[src/rtl/fifo_rd_stream.sv]
// fifo_rd_stream: turns a registered-read FIFO (r_en/empty, data one cycle later) into a valid/ready stream
// through a 2-entry prefetch buffer; FIFO_RD_STREAM_STATS_EN adds the beat_cnt counter.
module fifo_rd_stream #(
    parameter int DATA_W = 32
) (
    input  logic              r_clk,
    input  logic              r_rst,
    input  logic              fifo_empty,
    output logic              fifo_rd_en,
    input  logic [DATA_W-1:0] fifo_rd_data,
    output logic              m_valid,
    input  logic              m_ready,
    output logic [DATA_W-1:0] m_data
`ifdef FIFO_RD_STREAM_STATS_EN
    ,
    output logic [31:0]       beat_cnt
`endif
);
    logic [DATA_W-1:0] r_buf [2];
    logic              r_head;
    logic              r_tail;
    logic [1:0]        r_count;
    logic              r_inflight;
    logic              w_pop;
    logic [2:0]        w_level;
    assign m_valid = r_count != 2'd0;
    assign m_data  = r_buf[r_head];
    assign w_pop   = m_valid && m_ready;
    // Occupancy after this edge if no new read is issued; a read is only safe while it stays <= 1.
    assign w_level    = {1'b0, r_count} + {2'b0, r_inflight} - {2'b0, w_pop};
    assign fifo_rd_en = !r_rst && !fifo_empty && (w_level <= 3'd1);
    always_ff @(posedge r_clk or posedge r_rst) begin
        if (r_rst) begin
            r_buf[0]   <= '0;
            r_buf[1]   <= '0;
            r_head     <= 1'b0;
            r_tail     <= 1'b0;
            r_count    <= 2'd0;
            r_inflight <= 1'b0;
        end else begin
            r_inflight <= fifo_rd_en;
            if (r_inflight) begin
                r_buf[r_tail] <= fifo_rd_data;
                r_tail        <= ~r_tail;
            end
            if (w_pop)
                r_head <= ~r_head;
            r_count <= r_count + {1'b0, r_inflight} - {1'b0, w_pop};
        end
    end
`ifdef FIFO_RD_STREAM_STATS_EN
    logic [31:0] r_beat_cnt;
    assign beat_cnt = r_beat_cnt;
    always_ff @(posedge r_clk or posedge r_rst) begin
        if (r_rst)
            r_beat_cnt <= 32'd0;
        else
            r_beat_cnt <= r_beat_cnt + {31'd0, w_pop};
    end
`endif
endmodule

[config.mk]
export PLATFORM = asap7
export DESIGN_NAME = fifo_rd_stream
export DESIGN_NICKNAME = d
export VERILOG_FILES = /design/src/rtl/fifo_rd_stream.sv
export SDC_FILE = /design/constraint.sdc
export NUM_CORES = 1
export LEC_CHECK = 0
export ABC_CLOCK_PERIOD_IN_PS = 285
export BUFFER_PORTS_ARGS = -buffer_cell BUFx4_ASAP7_75t_R
export CAP_MARGIN = 10
export CORE_MARGIN = 1.5
export CORE_UTILIZATION = 57
export CORNER = TC
export DETAILED_ROUTE_END_ITERATION = 8
export PLACE_DENSITY = 0.82
export REMOVE_ABC_BUFFERS = 1
export SLEW_MARGIN = 0
export SYNTH_ARGS = -nofsm -noshare
export SYNTH_HDL_FRONTEND = slang
export SYNTH_SLANG_ARGS = --single-unit
[constraint.sdc]
# times in ps, capacitances in fF
create_clock -name r_clk -period 285 [get_ports r_clk]
set_clock_uncertainty 5 [all_clocks]
set_input_delay 42.75 -clock r_clk [delete_from_list [all_inputs] [get_ports r_clk]]
set_output_delay 42.75 -clock r_clk [all_outputs]
set_load 1 [all_outputs]
==> flow_metrics.tcl <==
set metrics [dict create \
    sum_of_internal_switching_and_leakage_power_uw 1740 \
    design.portCount 70 \
    violations "setup timing" \
    cp_slowest_cell "DFFASRHQNx1_ASAP7_75t_R" \
    synth_top_cell_by_area "DFFASRHQNx1_ASAP7_75t_R" \
    seq_area_um2 26.2 \
    crit_path_required_time_ps 237 \
    drt_drc_violations_left 0 \
    p_switching_uw 580 \
    timing.slew.headroom 0.623 \
    power.switching_fraction 0.334 \
    critical_path.top_delay_family "buffers and inverters" \
    grt_first_pass_wirelength_mm 1.69 \
    max-vdd-ir-drop_uv 8250 \
    drt.antenna.violating_nets 0 \
    setup_ws_ps -11.4 \
    least_margin_pin_slew_ps 121 \
    timing.critical_path.arrival_ps 249 \
    floorplan.die.height_um 12.5 \
    outcome "finished with violations" \
    numPortBuffers 69 \
    ys_async_sr_fraction 1.00 \
    totalWireLength_mm 1.10 \
    post_synth_most_frequent_cells "OA21x2_ASAP7_75t_R, DFFASRHQNx1_ASAP7_75t_R, INVx1_ASAP7_75t_R, NAND2x1_ASAP7_75t_R, OR3x1_ASAP7_75t_R" \
    maximum_number_of_pins_on_one_net_before_global_route_repair 52 \
    post_synth_num_cell_types 17 \
    finalNonFillerCells 623 \
    critical_path.max_stage_delay_ps 70 \
    multi_input_area_um2 21.1 \
    gp_congestion 0.518 \
    start_util 0.592 \
    viasPerCell 6.28 \
    synth-seq-cells 69 \
    global_route.overflow_total 0 \
    vias_in_the_first_global_route 3602 \
    pwr_cell_area_mw_per_mm2 24600 \
    post_synth_instance_area_um2 51.7 \
    worstPathCellList "BUFx6f, BUFx6f, NAND2x1, OA21x2, BUFx4" \
    numCtsBuffers 9 \
    worstPathBufferInverterCount 3 \
    critical_path_peak_fanout 7 \
    dieWidth_um 12.5 \
    clk_latency_ps 63 \
    ctsHtreeMaxLevel 3 \
    cts_tree "done" \
    drv_slew 0 \
    final_layout_size_suffix_gt1_frac 0.486 \
    worstSetupStartpointType "register" \
    cts_root_buffer "BUFx2_ASAP7_75t_R" \
    rows 34 \
    maxCapViolations 0 \
    final_number_of_hold_violating_endpoints 0 \
    setup_viol_count_final 32 \
    place.detailed.hpwl_um 691 \
    post-route-min-period_ps 296 \
    synthTopCellsByArea "DFFASRHQNx1_ASAP7_75t_R, OA21x2_ASAP7_75t_R, NAND2x1_ASAP7_75t_R" \
    crit_path_kind "reg2out" \
    drt_pass1_iterations 2 \
    clkSinkCount 69 \
    wirelength_per_cell_um 1.76 \
    ys_warn_count 1 \
    max_freq_mhz 3370 \
    clkTransAtPathRegs_ps 35 \
    max_clock_buf_depth 2 \
    worst_path_most_repeated_cell "BUFx6f_ASAP7_75t_R" \
    unrepaired_setup_endpoints_after_global_routing "true" \
    synth-seq-area-share 0.506 \
    layout_worst_path_cycle_share 1.04 \
    fillerInstances 417 \
    area_delta_synth_final_pct 36.5 \
    seq_power_share 0.350 \
    post_synth_inst_count 368 \
    power.clock.fraction 0.110 \
    worstSetupEndpointType "primary output" \
    fin_setup_tns_ps -223 \
    place.detailed.instances 561 \
    design.die.area_um2 157 \
    static-leakage-power_uw 0.0537 \
    route.vias.total 3912 \
    synth.top_cell.area_share 0.506 \
    drtIter0Drc 55 \
    num-nets-final 586 \
    antenna_cells_inserted 0 \
    grt_usage 0.0848 \
    postSynth.topFlopCell "DFFASRHQNx1_ASAP7_75t_R" \
    finalHoldWorstSlack_ps 8.40 \
    postSynthAreaPerCell_um2 0.140 \
    fp.coreArea_um2 87.2 \
    power.share.combinational 0.540 \
    synthMostInstantiatedCell "OA21x2_ASAP7_75t_R" \
    worst_hold_path_type "in2async" \
    internal_power_of_the_cells_uw 1160 \
]
## worst min-delay path, delay by kind of cell
| family | cells | cell delay, ps |
|---|---|---|
| buffers and inverters | 3 | 74 |
## metal layers
layer / wire length [um] / vias up / GRT usage / share of wire
M2: 373 / 2141 / 0.185 / 0.34
M7: 0 / - / 0 / 0
M6: 0 / 0 / 0 / 0
M1: - / 1444 / - / -
M5: 49 / 0 / 0.0304 / 0.045
M4: 124 / 45 / 0.0246 / 0.11
M3: 547 / 282 / 0.175 / 0.50
## metrics by stage
step	util	setup slack [ps]	cell area (um2)
2_1_floorplan	-	-91.8	52.0
3_3_place_gp	0.714	56.2	62.3
3_5_place_dp	0.714	53.5	62.3
4_1_cts	0.785	-9.67	68.5
5_1_grt	0.808	-22.8	70.5
6_report	0.808	-11.4	70.5
## kinds of logic (layout without fill, tap and decap cells)
logic type / after synthesis / count (layout) / share of synthesized area
buffers and inverters: 91 / 210 / 0.108
other: 1 / 69 / 0.000847
DFF: 69 / 69 / 0.506
and+or+nand+nor: 105 / 105 / 0.179
xor gates and xnor gates: 3 / 3 / 0.00931
AOI/OAI and AO/OA: 99 / 99 / 0.196
## timing repair
item | 4_1_cts | 5_1_grt
pin swaps | 6 | 16
hold endpoints to repair | 49 | 2
hold buffers | 32 | 2
gates cloned | 3 | 3
setup endpoints to repair | 33 | 33
gates resized for setup | 34 | 49
setup buffers | 6 | 0
## path summary, 6_finish.rpt
check                                   endpoint  slack [ps]  depth (start not counted)                  start
max                                   m_data[21]         -11                          5     r_head$_DFFE_PP0P_
min                        r_buf[11]$_DFFE_PP0P_           8                          3                  r_rst
max reg2reg                r_buf[63]$_DFFE_PP0P_          50                          5   r_inflight$_DFF_PP0_
min reg2reg                r_buf[22]$_DFFE_PP0P_          63                          2  r_buf[22]$_DFFE_PP0P_
max in group asynchronous  r_buf[16]$_DFFE_PP0P_         160                          4                  r_rst
min in group r_clk          r_inflight$_DFF_PP0_           9                          3             fifo_empty
## power groups by stage
stage / logic [uW] / clock network (uW) / registers (uW)
final: 939 / 190 / 608
after global routing: 979 / 199 / 616
after CTS: 861 / 191 / 596
after detailed placement: 761 / 0 / 603
after global placement: 752 / 0 / 600
after floorplan: 474 / 0 / 632
## registers in the layout (all words and copies together) (netlist names)
signal      count
r_buf          64
r_count         2
r_head          1
r_inflight      1
r_tail          1
## cell usage in the layout, fill, tap and decap left out, drive strengths merged
| master | Yosys | final |
|---|---|---|
| BUF | 24 | 141 |
| NAND2 | 66 | 66 |
| OR3 | 33 | 33 |
| INV | 67 | 69 |
| AND2 | 3 | 3 |
| OA21 | 97 | 97 |
| NOR3 | 1 | 1 |
| DFFASRHQN | 69 | 69 |
| XNOR2 | 2 | 2 |
| AOI22 | 1 | 1 |
| AO21 | 1 | 1 |
| XOR2 | 1 | 1 |
| TIEHI | 1 | 69 |
| OR2 | 2 | 2 |
## area by class of cell
| class | count | share of cell area |
|---|---|---|
| flip-flops and latches | 69 | 0.371 |
| multi-input cells | 207 | 0.299 |
| repair buffers | 127 | 0.194 |
| tie cells | 69 | 0.0428 |
| inverters | 67 | 0.0418 |
| well taps | 68 | 0.0281 |
| clock buffers | 14 | 0.0211 |
| clock inverters | 2 | 0.00207 |
No activity file was read; power rests on OpenSTA's default activity.
